`config.mk`:
```
export PLATFORM = ihp-sg13g2
export DESIGN_NAME = regdst_pipe
export DESIGN_NICKNAME = d
export VERILOG_FILES = /design/src/rtl/regdst_pkg.sv /design/src/rtl/regdst_mux.sv /design/src/rtl/regdst_pipe.sv
export SDC_FILE = /design/constraint.sdc
export NUM_CORES = 1
export LEC_CHECK = 0
export BUFFER_PORTS_ARGS = -buffer_cell sg13g2_buf_2
export CAP_MARGIN = 20
export CORE_MARGIN = 20
export CORE_UTILIZATION = 43
export DETAILED_ROUTE_END_ITERATION = 10
export PLACE_DENSITY_LB_ADDON = 0.2
export SYNTH_ARGS = -nofsm -noshare
export SYNTH_HDL_FRONTEND = slang
export SYNTH_HIERARCHICAL = 1
export SYNTH_SLANG_ARGS = --single-unit
```
`constraint.sdc`:
```
create_clock -name clk -period 0.95 [get_ports clk]
set_input_delay 0.095 -clock clk [delete_from_list [all_inputs] [get_ports clk]]
set_output_delay 0.095 -clock clk [all_outputs]
set_load 0.02 [all_outputs]
```
`src/rtl/regdst_pkg.sv`:
```
// regdst_pkg: select encodings, return-address register, stage record and width helper for regdst_pipe
package regdst_pkg;
  localparam int SEL_RT = 0;
  localparam int SEL_RD = 1;
  localparam int SEL_RA = 2;
  localparam int RA_ADDR = 31;
  localparam int DEST_W = 5;
  typedef struct packed {
    logic valid;
    logic we;
    logic [DEST_W-1:0] dest;
  } stage_t;
  function automatic int clog2(input int n);
    int r;
    r = 1;
    while ((1 << r) < n) r++;
    return r;
  endfunction
endpackage

```
`src/rtl/regdst_mux.sv`:
```
// regdst_mux: NUM_IN-way destination mux; out-of-range select yields 0 with sel_ok low
module regdst_mux #(
  parameter int ADDR_W = 5,
  parameter int NUM_IN = 4,
  parameter int SEL_W = 2
) (
  input  logic [SEL_W-1:0]         sel,
  input  logic [NUM_IN*ADDR_W-1:0] in_bus,
  output logic [ADDR_W-1:0]        dout,
  output logic                     sel_ok
);
  always_comb begin
    dout = '0;
    for (int k = 0; k < NUM_IN; k++) dout = (sel == SEL_W'(k)) ? in_bus[k*ADDR_W +: ADDR_W] : dout;
  end
  assign sel_ok = 32'(sel) < NUM_IN;
endmodule

```
`src/rtl/regdst_pipe.sv`:
```
// regdst_pipe: destination select, in-flight writer tracker, RAW hazard detect (optional REGDST_FWD_EN forwarding split)
module regdst_pipe import regdst_pkg::*; #(
  parameter int ADDR_W = 5,
  parameter int NUM_IN = 4,
  parameter int SEL_W = clog2(NUM_IN),
  parameter int DEPTH = 3,
  parameter int IDX_W = clog2(DEPTH)
) (
  input  logic                     clk,
  input  logic                     reset,
  input  logic                     in_valid,
  input  logic                     in_we,
  input  logic [SEL_W-1:0]         RegDst,
  input  logic [NUM_IN*ADDR_W-1:0] in_bus,
  input  logic                     stall,
  input  logic                     flush,
  input  logic [ADDR_W-1:0]        rs_a,
  input  logic [ADDR_W-1:0]        rs_b,
  output logic                     haz_a,
  output logic [IDX_W-1:0]         haz_a_idx,
  output logic                     haz_b,
  output logic [IDX_W-1:0]         haz_b_idx,
  output logic                     wb_we,
  output logic [ADDR_W-1:0]        wb_dest,
  output logic                     sel_err
`ifdef REGDST_FWD_EN
  ,
  output logic                     fwd_a_dest_valid,
  output logic                     fwd_b_dest_valid
`endif
);
  typedef struct packed {
    logic valid;
    logic we;
    logic [ADDR_W-1:0] dest;
  } stg_t;
  stg_t stg [DEPTH];
  logic [ADDR_W-1:0] dest_in;
  logic sel_ok;
  logic [DEPTH-1:0] hit_a, hit_b;
  regdst_mux #(.ADDR_W(ADDR_W), .NUM_IN(NUM_IN), .SEL_W(SEL_W)) u_mux (
    .sel(RegDst),
    .in_bus(in_bus),
    .dout(dest_in),
    .sel_ok(sel_ok)
  );
  always_ff @(posedge clk) begin
    if (reset) begin
      for (int i = 0; i < DEPTH; i++) stg[i] <= '0;
      sel_err <= 1'b0;
    end else begin
      if (flush) stg[0] <= '0;
      else if (!stall) stg[0] <= '{in_valid, in_valid & in_we & sel_ok, dest_in};
      for (int i = 1; i < DEPTH; i++) stg[i] <= (i == 1 && stall) ? '0 : stg[i-1];
      sel_err <= in_valid & ~sel_ok & ~stall & ~flush;
    end
  end
  function automatic logic [IDX_W-1:0] youngest(input logic [DEPTH-1:0] h);
    youngest = '0;
    for (int i = DEPTH - 1; i >= 0; i--) youngest = h[i] ? IDX_W'(i) : youngest;
  endfunction
  always_comb begin
    hit_a = '0;
    hit_b = '0;
    for (int i = 0; i < DEPTH; i++) begin
      hit_a[i] = stg[i].valid & stg[i].we & (stg[i].dest == rs_a) & (|rs_a);
      hit_b[i] = stg[i].valid & stg[i].we & (stg[i].dest == rs_b) & (|rs_b);
    end
  end
  assign haz_a_idx = youngest(hit_a);
  assign haz_b_idx = youngest(hit_b);
`ifdef REGDST_FWD_EN
  localparam logic [DEPTH-1:0] NEAR = DEPTH'(3);
  assign fwd_a_dest_valid = |(hit_a & NEAR);
  assign fwd_b_dest_valid = |(hit_b & NEAR);
  assign haz_a = |hit_a & ~fwd_a_dest_valid;
  assign haz_b = |hit_b & ~fwd_b_dest_valid;
`else
  assign haz_a = |hit_a;
  assign haz_b = |hit_b;
`endif
  assign wb_we = stg[DEPTH-1].valid & stg[DEPTH-1].we;
  assign wb_dest = stg[DEPTH-1].dest;
endmodule

```
# Word level (Yosys, flattened, before mapping)
# Memories as Yosys holds them, arrays and structs flattened.
# Cells that the tools add are included.
[word_totals]
romBits = 0
latch_bits = 0
out_inout_bits = 13
register_bits = 0
inputBits = 38
n_memories = 1
mem_bits_rw = 21
[mem_list]
columns = ["memory", "words", "word_bits", "read_ports", "rd_clocked_by_memory_dff", "write_ports", "line_no", "text"]
rows = [
  ["stg", 3, 7, 3, 0, 3, "regdst_pipe.sv:37", "stg_t stg [DEPTH];"],
]
[classes]
n_mux = 25
add_sub_neg = 0
div_mod_pow = 0
n_eq_ne = 9
bitwise = 20
n_shift = 0
n_reduce_logical = 5
n_mul = 0
order_cmp = 0
[ops]
columns = ["operator", "n"]
rows = [
  ["2-to-1 mux 7 bit", 5],
  ["equality test 5 bit", 6],
  ["2-to-1 mux 5 bit", 4],
  ["AND 1 bit", 16],
  ["2-to-1 mux 2 bit", 6],
  ["2-to-1 mux 1 bit", 10],
  ["OR reduction 5 bit", 2],
  ["OR reduction 3 bit", 2],
  ["equality test 2 bit (second input constant)", 2],
  ["OR 1 bit", 4],
  ["equality test 2 x 1 -> 1 bit (second input constant)", 1],
  ["logical NOT 2 bit", 1],
]

# Longest topological paths before layout
# Gate-level depths: netlist of run 1.
# An unclocked memory read counts as a cell.
[depth]
word_depth = 7
ltp_mapped = 4

# Cells and area by module
# Netlist of run 1, hierarchy kept.
[modules_own_cells]
columns = ["mod", "instances", "seq_area_each_um2", "area_each_um2", "cells_per_inst"]
rows = [
  ["regdst_pipe", 1, 1077.8, 2277.1, 132],
  ["regdst_mux", 1, 0.0, 252.2, 9],
]

# Worst setup path before layout of run 1
# Ideal clock, no wire load.
[synth_path]
path_kind = "reg-to-output"
from = "memory stg[0][17] (netlist bit)"
to = "output haz_b_idx[1]"
arrival_time_ps = 822
required_ps = 855
stages_incl_launch_ff = 5
setup_slack_ps = 33
path_cell_list = "dfrbpq_1 xnor2_1 nand4_1 or4_1 nor3_1"
[synth_lines]
columns = ["element", "line_no", "text"]
rows = [
  ["start: declaration", "regdst_pipe.sv:37", ""],
  ["end: declaration", "regdst_pipe.sv:22", "output logic [IDX_W-1:0] haz_b_idx,"],
]

==> flow_summary.rst, run 1 <==
.. list-table::
   :header-rows: 1

   * - Metric
     - Value
   * - Slack of the worst reg-to-reg path
     - around 420 ps
   * - Final critical-path share of the clock period
     - 123%
   * - Highest cell delay on the worst timing path
     - ~200 ps
   * - Effective utilization at floorplan
     - 46.1%
   * - Nature of the critical path startpoint
     - flop
   * - Total stage count of the critical path
     - 5
   * - Capture point of the worst path
     - haz_a_idx[1]
   * - Fraction of layout instances using a drive strength above 1
     - 31.0%
   * - Sum of buffers and inverters on the critical path
     - 1
   * - Total setup violations reported at the end of the flow
     - 6
   * - Layout Area Growth over Synthesis
     - 30.8%
   * - Hold buffer count at CTS
     - 0
   * - Count of standard-cell rows
     - 19
   * - Floorplan core area
     - 0.00548 mm^2
   * - Worst-case setup margin in the final layout
     - -216 ps
   * - Number of instances in the synthesized netlist
     - 141
   * - # clock sinks
     - 22
   * - CP endpoint kind
     - output port
   * - Arrival time of the worst setup path
     - 1070 ps
   * - Sequential share of the synthesized area
     - 42.6%
   * - Number of I/O pins
     - 51
   * - DRT iter0 DRCs
     - 56
   * - Reg-to-reg critical path endpoint
     - stg[0][0]
   * - Port bufs
     - 50
   * - Unrepaired setup endpoints after global routing
     - yes
   * - Cell at the root of the clock tree
     - sg13g2_buf_4
   * - Rel. slew slack
     - 90.3%
   * - Tap cell count
     - 0
   * - Outcome
     - finished with violations
   * - First-pass GRT wire length
     - 8260 um
   * - Mux share of post-synthesis cell area
     - 7.53%
   * - Multi-input gate area in the final layout
     - 0.00130 mm^2
   * - Clock insertion delay at the later pin of the skew report
     - 190 ps
   * - Metal4 wirelength from detailed routing
     - approximately 100 um
   * - Worst path top cell family by delay
     - simple AND/OR/NAND/NOR gates
   * - Violations in the final reports
     - setup timing
   * - Detail Route Metal3 WL
     - 2420 um
   * - Internal Power
     - between 1.5 and 2 mW
   * - Clock transition time at the flip-flop clock pins of the worst setup and hold paths
     - about 40 ps
   * - Routed wire length
     - ~5200 um
   * - Overall global routing resource usage
     - 5.44%
   * - Number of vias per cell after detailed routing
     - 5.06
   * - Switching power as a share of total power
     - 15.8%
   * - CTS H-tree depth
     - 2
   * - Hold violation count in the final report
     - 0
   * - Final Critical Period
     - 1170 ps
   * - Die area
     - ~0.014 mm^2
   * - Compound-gate portion of the synthesized area
     - 3.66%
   * - Worst hold path stage count
     - 3
   * - Least-Margin Pin Slew
     - 243 ps
   * - Die span in x
     - 117 um
   * - Placed Cells
     - 220
   * - Peak supply drop
     - approximately 3.2 mV
   * - Biggest fanout along the worst timing path
     - 3
   * - Register share of total power
     - 68.0%
   * - Final cell area excluding filler cells
     - 0.00331 mm^2
   * - Vias in the first global route
     - 1,269
   * - Aggregate global routing overflow
     - 0
   * - Worst setup path startpoint
     - stg[0][10]
   * - Pin count of the biggest net entering global routing
     - 8
   * - Hold_sp
     - in_we
   * - ANT cells
     - 0
   * - Slowest library cell on the worst path
     - sg13g2_dfrbpq_2
   * - Max Freq
     - 857 MHz
   * - Number of DRC violations after detailed routing
     - 0
   * - Most frequent cells in the layout
     - sg13g2_buf_2, sg13g2_tiehi, sg13g2_buf_1
   * - Die Y
     - 117 um
   * - Area post-placement
     - 0.00316 mm^2
   * - Routed Metal2 length
     - 2680 um
   * - Number of optimization iterations in the first detailed-route pass
     - 4
   * - Flip-flop and latch count after synthesis
     - 22
   * - Number of antenna violations at the first check in global routing
     - 0
   * - Register cell area after layout
     - 0.00109 mm^2
   * - Number of fill cells in the layout
     - 286
   * - Net Switching
     - 0.298 mW
   * - Proportion of power drawn by combinational gates
     - roughly 11%
   * - Sum of negative setup slack
     - -1220 ps
   * - Via Count
     - 1,159
   * - Number of max-fanout violations in the final report
     - 0
   * - Syn avg cell area
     - 17.9 um^2
   * - Count of non-filler cells in the finished layout
     - 229
   * - Reg2reg start
     - stg[0][0]
   * - Detail Placement HPWL
     - roughly 4500 um
   * - Total of max-cap violations
     - 0
   * - Series of cell instances along the critical path
     - xor2_1 -> nor4_2 -> nand4_1 -> and3_1 -> buf_8
   * - Hold crit path type
     - in -> reg
   * - Final setup skew
     - 3.99 ps
   * - Yosys synthesis warning count
     - 5
   * - Area share of xor/xnor cells in the synthesized design
     - 16.1%
   * - Combinational family with the most area after synthesis
     - simple AND/OR/NAND/NOR gates
   * - Clk buf depth
     - 2
   * - Pleak
     - about 160 nW
   * - Required time of the critical path
     - about 850 ps
   * - Number of CTS-inserted buffers
     - 5
   * - Power per cell area
     - around 570 mW/mm^2
   * - Clk pwr share
     - between 20% and 30%
   * - Reg2reg path depth
     - 3
   * - Post-detailed-route count of antenna-violating nets
     - 0
   * - Summed instance area of the synthesized netlist
     - 0.00253 mm^2
   * - CTS tree
     - done
   * - Average routed wire per standard cell
     - 22.7 um
   * - Max-slew violation total from the final report
     - 0
   * - Global placement routability congestion
     - 0.600
   * - Area share of and/or/nand/nor cells after synthesis
     - 24.0%
   * - Most frequent standard cell in the layout excluding fill and tap cells
     - sg13g2_buf_2
   * - Count of nets after finishing
     - roughly 270
   * - Count of unique library cells instantiated by Yosys
     - 27
   * - Critical path class
     - reg -> out
==> worst min-delay path by stage <==
stage | to | slack, ps
4_1_cts | stg[0][5] | 90
5_1_grt | stg[0][5] | 100
3_5_place_dp | stg[0][20] | 270
3_3_place_gp | stg[0][19] | 270
2_1_floorplan | stg[0][5] | 210
6_report | stg[0][5] | 90
==> state kept, by name (all words and copies together), names as in the netlist <==
name     count
stg         21
sel_err      1
==> Yosys cell counts <==
cell / instances / area share, %
sg13g2_mux4_1: 5 / 7.5
sg13g2_nor2_1: 3 / 0.86
sg13g2_dfrbpq_1: 22 / 43
sg13g2_nor2_2: 1 / 0.43
sg13g2_or2_1: 1 / 0.36
sg13g2_nor2b_1: 9 / 3.2
sg13g2_xor2_1: 12 / 6.9
sg13g2_xnor2_1: 16 / 9.2
sg13g2_nand2_1: 10 / 2.9
sg13g2_tiehi: 2 / 0.57
sg13g2_nor4_1: 3 / 1.3
sg13g2_a221oi_1: 2 / 1.1
sg13g2_nand3b_1: 1 / 0.50
sg13g2_nor4_2: 4 / 3.4
sg13g2_and2_1: 8 / 2.9
sg13g2_buf_8: 2 / 1.9
sg13g2_buf_1: 9 / 2.6
sg13g2_nor3_1: 1 / 0.36
sg13g2_or4_1: 2 / 1.1
sg13g2_nor2b_2: 1 / 0.50
sg13g2_inv_1: 5 / 1.1
sg13g2_a21oi_1: 7 / 2.5
sg13g2_nand4_1: 6 / 2.6
sg13g2_and4_1: 1 / 0.57
sg13g2_and3_1: 1 / 0.50
sg13g2_nand2b_1: 5 / 1.8
sg13g2_nand3_1: 2 / 0.72
==> per-stage QoR <==
step | setup slack (ps) | power, mW | util, % | hold slack (ps)
after floorplan | 33.4 | 1.41 | - | 208
after global placement | -13.4 | 1.49 | 57.7 | 266
after detailed placement | -31.3 | 1.50 | 57.7 | 268
after CTS | -212 | 1.89 | 59.4 | 89.1
after global routing | -310 | 1.95 | 60.3 | 95.5
final | -216 | 1.88 | 60.3 | 91.1
==> cell type report <==
type | instances | share of cell area [%]
Inverter | 5 | 0.823
Clock inverter | 2 | 0.329
Clock buffer | 5 | 2.19
Multi-Input combinational cell | 101 | 39.3
Timing Repair Buffer | 71 | 19.2
Tie cell | 23 | 5.05
Sequential cell | 22 | 33.1
==> tightest hold or removal path, cell delays in order <==
cell            delay (ps)
sg13g2_buf_2            60
sg13g2_nand3_1          40
sg13g2_a21oi_1          50
==> timing repair <==
action                                  in CTS  in global routing
resized for setup                            6                  6
pin swaps                                    8                  4
endpoints found under the setup margin       6                  6
setup buffers                                0                  2
==> metal layers <==
metal | track usage (%) | part of all wire (%)
Metal5 | 0 | 0.15
Metal2 | 13.5 | 52
Metal3 | 8.69 | 46
Metal4 | 0.208 | 1.9
==> power groups by stage <==
| stage | Combinational (mW) | Clock (mW) | Sequential [mW] |
|---|---|---|---|
| detailed placement | 0.209 | 0 | 1.29 |
| global route | 0.233 | 0.437 | 1.28 |
| floorplan | 0.121 | 0 | 1.29 |
| CTS | 0.209 | 0.404 | 1.28 |
| finish | 0.212 | 0.390 | 1.28 |
| global placement | 0.201 | 0 | 1.29 |
==> logic make-up after synthesis <==
logic type | after synthesis
and+or+nand+nor | 59
xor gates and xnor gates | 28
DFF | 22
muxes | 5
AOI/OAI and AO/OA | 9
buffers and inverters | 16
other | 2
Power figures use the tool's default switching activity.
==> inputs of run 2 (changes only) <==
--- a/config.mk
+++ b/config.mk
@@ -7,8 +7,9 @@
 export LEC_CHECK = 0
 export BUFFER_PORTS_ARGS = -buffer_cell sg13g2_buf_2
 export CAP_MARGIN = 20
-export CORE_MARGIN = 20
+export CORE_ASPECT_RATIO = 1.1
 export CORE_UTILIZATION = 43
+export CTS_CLUSTER_SIZE = 4
 export DETAILED_ROUTE_END_ITERATION = 10
 export PLACE_DENSITY_LB_ADDON = 0.2
 export SYNTH_ARGS = -nofsm -noshare
==> flow_summary.rst, run 2 (synthesis results as in run 1) <==
.. list-table::
   :header-rows: 1

   * - Metric
     - Value
   * - Outcome
     - finished with violations
   * - Violations in the final reports
     - setup timing
   * - Overall global routing resource usage
     - 5.79%
   * - Register share of total power
     - 68.0%
   * - Die Y
     - 115 um
   * - Clock transition time at the flip-flop clock pins of the worst setup and hold paths
     - about 40 ps
   * - Metal2 GRT Util
     - approximately 15%
   * - Reg-to-reg critical path endpoint
     - stg[0][3]
   * - Hold violation count in the final report
     - 0
   * - Switching power as a share of total power
     - roughly 16%
   * - Clock insertion delay at the later pin of the skew report
     - between 150 and 200 ps
   * - Pin count of the biggest net entering global routing
     - 8
   * - Max-slew violation total from the final report
     - 0
   * - Highest cell delay on the worst timing path
     - 200 ps
   * - Number of antenna violations at the first check in global routing
     - 0
   * - Biggest fanout along the worst timing path
     - 3
   * - Peak supply drop
     - 3.68 mV
   * - Slack of the worst reg-to-reg path
     - 410 ps
   * - Metal3 Use GR
     - 8.99%
   * - ANT cells
     - 0
   * - Sum of negative setup slack
     - -1270 ps
   * - Max Freq
     - 853 MHz
   * - Power after layout
     - 1.88 mW
   * - Reg2reg path depth
     - 3
   * - Rel. slew slack
     - 90.6%
   * - Multi-input gate area in the final layout
     - 0.00130 mm^2
   * - Number of DRC violations after detailed routing
     - 0
   * - Via Count
     - 1,155
   * - Slowest library cell on the worst path
     - sg13g2_dfrbpq_2
   * - Floorplan core area
     - 0.00548 mm^2
   * - Least-Margin Pin Slew
     - 237 ps
   * - Hold_sp
     - in_we
   * - CTS tree
     - done
   * - Average routed wire per standard cell
     - 21.7 um
   * - Number of max-fanout violations in the final report
     - 0
   * - Final critical-path share of the clock period
     - 123%
   * - Capture endpoint of the worst hold path
     - stg[0][5]
   * - Worst hold path stage count
     - 3
   * - Register cell area after layout
     - roughly 0.0011 mm^2
   * - Area post-placement
     - 0.00316 mm^2
   * - Net Switching
     - 0.297 mW
   * - Hold buffer count at CTS
     - 0
   * - Cell at the root of the clock tree
     - sg13g2_buf_4
   * - Global-route layer with the greatest usage
     - Metal2
   * - # clock sinks
     - 22
   * - Count of standard-cell rows
     - 20
   * - Worst-case setup margin in the final layout
     - -222 ps
   * - Aggregate global routing overflow
     - 0
   * - Arrival time of the worst setup path
     - ~1100 ps
   * - Die span in x
     - between 100 and 150 um
   * - Vias in the first global route
     - 1,228
   * - Fraction of layout instances using a drive strength above 1
     - 32.5%
   * - Total of max-cap violations
     - 0
   * - Number of fill cells in the layout
     - about 310
   * - Global placement routability congestion
     - 0.572
   * - Hold crit path type
     - in -> reg
   * - Power per cell area
     - about 570 mW/mm^2
   * - Detail Placement HPWL
     - 4220 um
   * - Register name with the most flops
     - stg
   * - Most frequent standard cell in the layout excluding fill and tap cells
     - sg13g2_buf_2
   * - First-pass GRT wire length
     - slightly below 8000 um
   * - Number of CTS-inserted buffers
     - 5
   * - Clk pwr share
     - 20.9%
   * - Tap cell count
     - 0
   * - Layout Area Growth over Synthesis
     - 30.3%
   * - Pleak
     - between 150 and 200 nW
   * - CP endpoint kind
     - output port
   * - Clk buf depth
     - 2
   * - Critical path class
     - reg -> out
   * - DRT iter0 DRCs
     - 70
   * - Count of nets after finishing
     - 266
   * - Die area
     - 0.0125 mm^2
   * - Unrepaired setup endpoints after global routing
     - yes
   * - Final setup skew
     - 1.68 ps
   * - Total setup violations reported at the end of the flow
     - 6
   * - Routed wire length
     - 4940 um
   * - Reg2reg start
     - stg[0][3]
   * - Port bufs
     - 50
   * - Internal Power
     - ~1.6 mW
   * - Nature of the critical path startpoint
     - flop
   * - Post-detailed-route count of antenna-violating nets
     - 0
   * - Number of I/O pins
     - 51
   * - Final Critical Period
     - between 1000 and 1500 ps
   * - Dominant cell type by count on the critical path
     - sg13g2_buf_2
   * - Required time of the critical path
     - about 850 ps
   * - CTS H-tree depth
     - 2
   * - Series of cell instances along the critical path
     - buf_2 -> xor2_1 -> nor4_2 -> nand4_1 -> buf_2 -> and3_1 -> buf_2
   * - Most frequent cells in the layout
     - sg13g2_buf_2, sg13g2_tiehi, sg13g2_buf_1
   * - Number of vias per cell after detailed routing
     - 5.07
   * - Number of optimization iterations in the first detailed-route pass
     - 4
   * - Flip-flop count of the largest register, all copies and words added
     - 21
   * - Biggest regs
     - stg (21), sel_err (1)
   * - Proportion of power drawn by combinational gates
     - 11.1%
   * - Effective utilization at floorplan
     - 46.2%
   * - Metal4 GRT Util
     - 0%
   * - Final cell area excluding filler cells
     - 0.00329 mm^2
   * - Final worst hold slack
     - ~110 ps
-- run 2: cell count changes in the layout (fill, tap and decap cells not counted) --
cell	before	now
sg13g2_buf_1	21	18
sg13g2_dfrbpq_1	13	12
sg13g2_nor3_1	1	0
sg13g2_buf_2	48	51
sg13g2_nor3_2	0	1
sg13g2_buf_8	2	1
sg13g2_nor2_2	2	1
sg13g2_nor2_1	2	3
sg13g2_dfrbpq_2	9	10
-- run 2: how the worst max path moves through the flow --
stage                         to  cells after the start       start  slack, ps
floorplan           haz_b_idx[1]                      4  stg[0][17]         30
global placement    haz_b_idx[1]                      5  stg[0][16]        -80
detailed placement  haz_b_idx[1]                      5  stg[0][16]        -80
CTS                 haz_a_idx[1]                      6   stg[0][0]       -250
global route        haz_b_idx[0]                      5  stg[0][10]       -310
finish              haz_a_idx[1]                      7   stg[0][0]       -220
-- run 2: per-layer routing --
metal   vias up  routed length, um
Metal1      651                  -
Metal2      483               2580
Metal3       21               2210
Metal4        0                155
Metal5        -                  0
-- run 2: power groups by stage --
stage / registers [mW] / logic, mW / clock network [mW]
2_1_floorplan: 1.29 / 0.121 / 0
3_3_place_gp: 1.29 / 0.202 / 0
3_5_place_dp: 1.29 / 0.207 / 0
4_1_cts: 1.28 / 0.207 / 0.416
5_1_grt: 1.28 / 0.230 / 0.456
6_report: 1.28 / 0.208 / 0.393
-- run 2: layout make-up --
cell class	count	area share (%)
inverter	5	0.826
clock buffer	5	2.20
tie	23	5.07
clock inverter	2	0.330
timing repair buffer	70	18.7
sequential	22	33.3
multi-input combinational	101	39.6
-- run 2: worst max-delay path, delay by kind of cell (launching register included) --
family	cells	cell delay [ps]
simple gates	3	300
flops	1	200
buf+inv	3	290
xor+xnor	1	110
-- run 2: timing repair --
item,in CTS,in global routing
setup buffers,0,1
resized for setup,9,4
endpoints found under the setup margin,6,6
pin swaps,8,3
-- run 2: metrics by stage --
| stage | instances | utilization [%] | worst slack, ps |
|---|---|---|---|
| after floorplan | 162 | - | 33.4 |
| after global placement | 220 | 57.7 | -80.2 |
| after detailed placement | 220 | 57.7 | -83.5 |
| after CTS | 227 | 59.8 | -247 |
| after global routing | 228 | 60.1 | -312 |
| final | 228 | 60.1 | -222 |
==> inputs of run 3 (changes only) <==
--- a/config.mk
+++ b/config.mk
@@ -12,6 +12,7 @@
 export CTS_CLUSTER_SIZE = 4
 export DETAILED_ROUTE_END_ITERATION = 10
 export PLACE_DENSITY_LB_ADDON = 0.2
+export RECOVER_POWER = 100
 export SYNTH_ARGS = -nofsm -noshare
 export SYNTH_HDL_FRONTEND = slang
 export SYNTH_HIERARCHICAL = 1
==> constraint.sdc (replaced) <==
create_clock -name clk -period 1.1 [get_ports clk]
set_input_delay 0.11 -clock clk [delete_from_list [all_inputs] [get_ports clk]]
set_output_delay 0.11 -clock clk [all_outputs]
set_load 0.02 [all_outputs]
==> flow_summary.rst, run 3 (synthesis results as in run 1) <==
.. list-table::
   :header-rows: 1

   * - Metric
     - Value
   * - Outcome
     - finished with violations
   * - Violations in the final reports
     - setup timing
   * - Most frequent cells in the layout
     - sg13g2_buf_2, sg13g2_tiehi, sg13g2_dfrbpq_1
   * - Nature of the critical path startpoint
     - flop
   * - Rel. slew slack
     - between 90% and 100%
   * - Sum of negative setup slack
     - -475 ps
   * - Biggest fanout along the worst timing path
     - 3
   * - Vias in the first global route
     - 1,232
   * - Hold violation count in the final report
     - 0
   * - Slack of the worst reg-to-reg path
     - 540 ps
   * - Via Count
     - approximately 1,100
   * - Power per cell area
     - around 510 mW/mm^2
   * - Reg2reg path depth
     - 3
   * - Port bufs
     - 50
   * - Count of non-filler cells in the finished layout
     - between 200 and 250
   * - Aggregate global routing overflow
     - 0
   * - Metal4 GRT Util
     - 0.113%
   * - Metal3 Use GR
     - 8.79%
   * - Detail Route Metal3 WL
     - 2190 um
   * - Worst hold path stage count
     - 3
   * - # clock sinks
     - 22
   * - Floorplan core area
     - around 0.0055 mm^2
   * - Flip-flop count of the largest register, all copies and words added
     - 21
   * - Die span in x
     - ~110 um
   * - Max Freq
     - 834 MHz
   * - Unrepaired setup endpoints after global routing
     - yes
   * - Metal2 GRT Util
     - 14.0%
   * - Reg2reg start
     - stg[0][3]
   * - Worst-case setup slack after placement
     - a little under 80 ps
   * - Biggest regs
     - stg (21), sel_err (1)
   * - Peak supply drop
     - 3.35 mV
   * - Average routed wire per standard cell
     - 22.9 um
   * - Pin count of the biggest net entering global routing
     - 8
   * - Clock transition time at the flip-flop clock pins of the worst setup and hold paths
     - ~40 ps
   * - Die area
     - 0.0125 mm^2
   * - Total setup violations reported at the end of the flow
     - 6
   * - Effective utilization at floorplan
     - 46.2%
   * - Global placement routability congestion
     - 0.570
   * - Arrival time of the worst setup path
     - about 1100 ps
   * - Global-route layer with the greatest usage
     - Metal2
   * - Routed Metal2 length
     - 2700 um
   * - Count of nets after finishing
     - around 250
   * - Most frequent standard cell in the layout excluding fill and tap cells
     - sg13g2_buf_2
   * - CP endpoint kind
     - output port
   * - Number of antenna violations at the first check in global routing
     - 0
   * - Final critical-path share of the clock period
     - 109%
   * - Max-slew violation total from the final report
     - 0
   * - ANT cells
     - 0
   * - Pleak
     - 155 nW
   * - Cell at the root of the clock tree
     - sg13g2_buf_4
   * - Worst-case setup margin in the final layout
     - -98.4 ps
   * - Critical path class
     - reg -> out
   * - Hold crit path type
     - in -> reg
   * - Number of optimization iterations in the first detailed-route pass
     - 4
   * - Detail Placement HPWL
     - 4100 um
   * - Metal4 wirelength from detailed routing
     - 36 um
   * - CTS H-tree depth
     - 2
   * - Capture endpoint of the worst hold path
     - stg[0][5]
   * - Routed wire length
     - 4920 um
   * - Required time of the critical path
     - 990 ps
   * - Number of CTS-inserted buffers
     - 5
   * - Final worst hold slack
     - approximately 100 ps
   * - Final setup skew
     - 2.37 ps
   * - Total of max-cap violations
     - 0
   * - Hold_sp
     - in_we
   * - Least-Margin Pin Slew
     - 242 ps
   * - CTS tree
     - done
   * - Tap cell count
     - 0
   * - DRT iter0 DRCs
     - 65
   * - Final Critical Period
     - 1200 ps
   * - Count of standard-cell rows
     - 20
   * - Placed Cells
     - 205
   * - Number of max-fanout violations in the final report
     - 0
   * - Fraction of layout instances using a drive strength above 1
     - 29.3%
   * - Clk buf depth
     - 2
   * - Die Y
     - 115 um
   * - First-pass GRT wire length
     - 7750 um
   * - Overall global routing resource usage
     - 5.56%
   * - Number of vias per cell after detailed routing
     - 5.13
   * - Number of DRC violations after detailed routing
     - 0
   * - Register name with the most flops
     - stg
   * - Reg-to-reg critical path endpoint
     - stg[0][3]
   * - Number of I/O pins
     - 51
   * - Clock insertion delay at the later pin of the skew report
     - 190 ps
   * - Layout Area Growth over Synthesis
     - 26.8%
   * - Post-detailed-route count of antenna-violating nets
     - 0
[run 3: how the worst max path moves through the flow]
stage	from	to
detailed placement	stg[0][16]	haz_b_idx[1]
CTS	stg[0][3]	haz_b
global placement	rs_b[2]	haz_b_idx[1]
global route	stg[0][4]	haz_a_idx[1]
floorplan	stg[0][17]	haz_b_idx[1]
finish	stg[0][4]	haz_a_idx[1]
[run 3: per-stage QoR]
| step | instance area, um^2 | power (mW) | utilization (%) |
|---|---|---|---|
| 4_1_cts | 3190 | 1.63 | 58.1 |
| 3_5_place_dp | 3050 | 1.29 | 55.7 |
| 2_1_floorplan | 2680 | 1.22 | - |
| 5_1_grt | 3210 | 1.68 | 58.5 |
| 6_report | 3210 | 1.63 | 58.5 |
| 3_3_place_gp | 3050 | 1.28 | 55.7 |
[run 3: what timing repair did]
| action | 4_1_cts | 5_1_grt |
|---|---|---|
| pin swaps | 9 | 5 |
| setup buffers | 3 | 0 |
| hold buffers | 0 | 0 |
| resized for setup | 7 | 6 |
| setup endpoints to repair | 6 | 6 |
[run 3: metal layers]
metal	vias to the layer above	share of wire (%)
Metal5	-	0
Metal1	626	-
Metal3	8	44
Metal4	0	0.73
Metal2	469	55
[run 3: report_power, final]
part	internal [mW]	total [mW]	switching [mW]
Sequential	1.10	1.11	0.00755
Combinational	0.0925	0.174	0.0820
Clock	0.173	0.347	0.174
[run 3: area by class of cell]
class                      count  area (um^2)
fill                         306         2270
multi-input combinational    101         1320
sequential                    22         1090
timing repair buffer          57          521
tie                           23          167
clock buffer                   5         72.6
inverter                       5         27.2
clock inverter                 2         10.9
[run 3: worst max-delay path, stage by stage, from the launching register on]
cell and delay [ps]:
sg13g2_dfrbpq_2 200, sg13g2_xor2_1 120, sg13g2_nor4_2 160, sg13g2_nand4_1 190, sg13g2_and3_1 150, sg13g2_buf_8 80
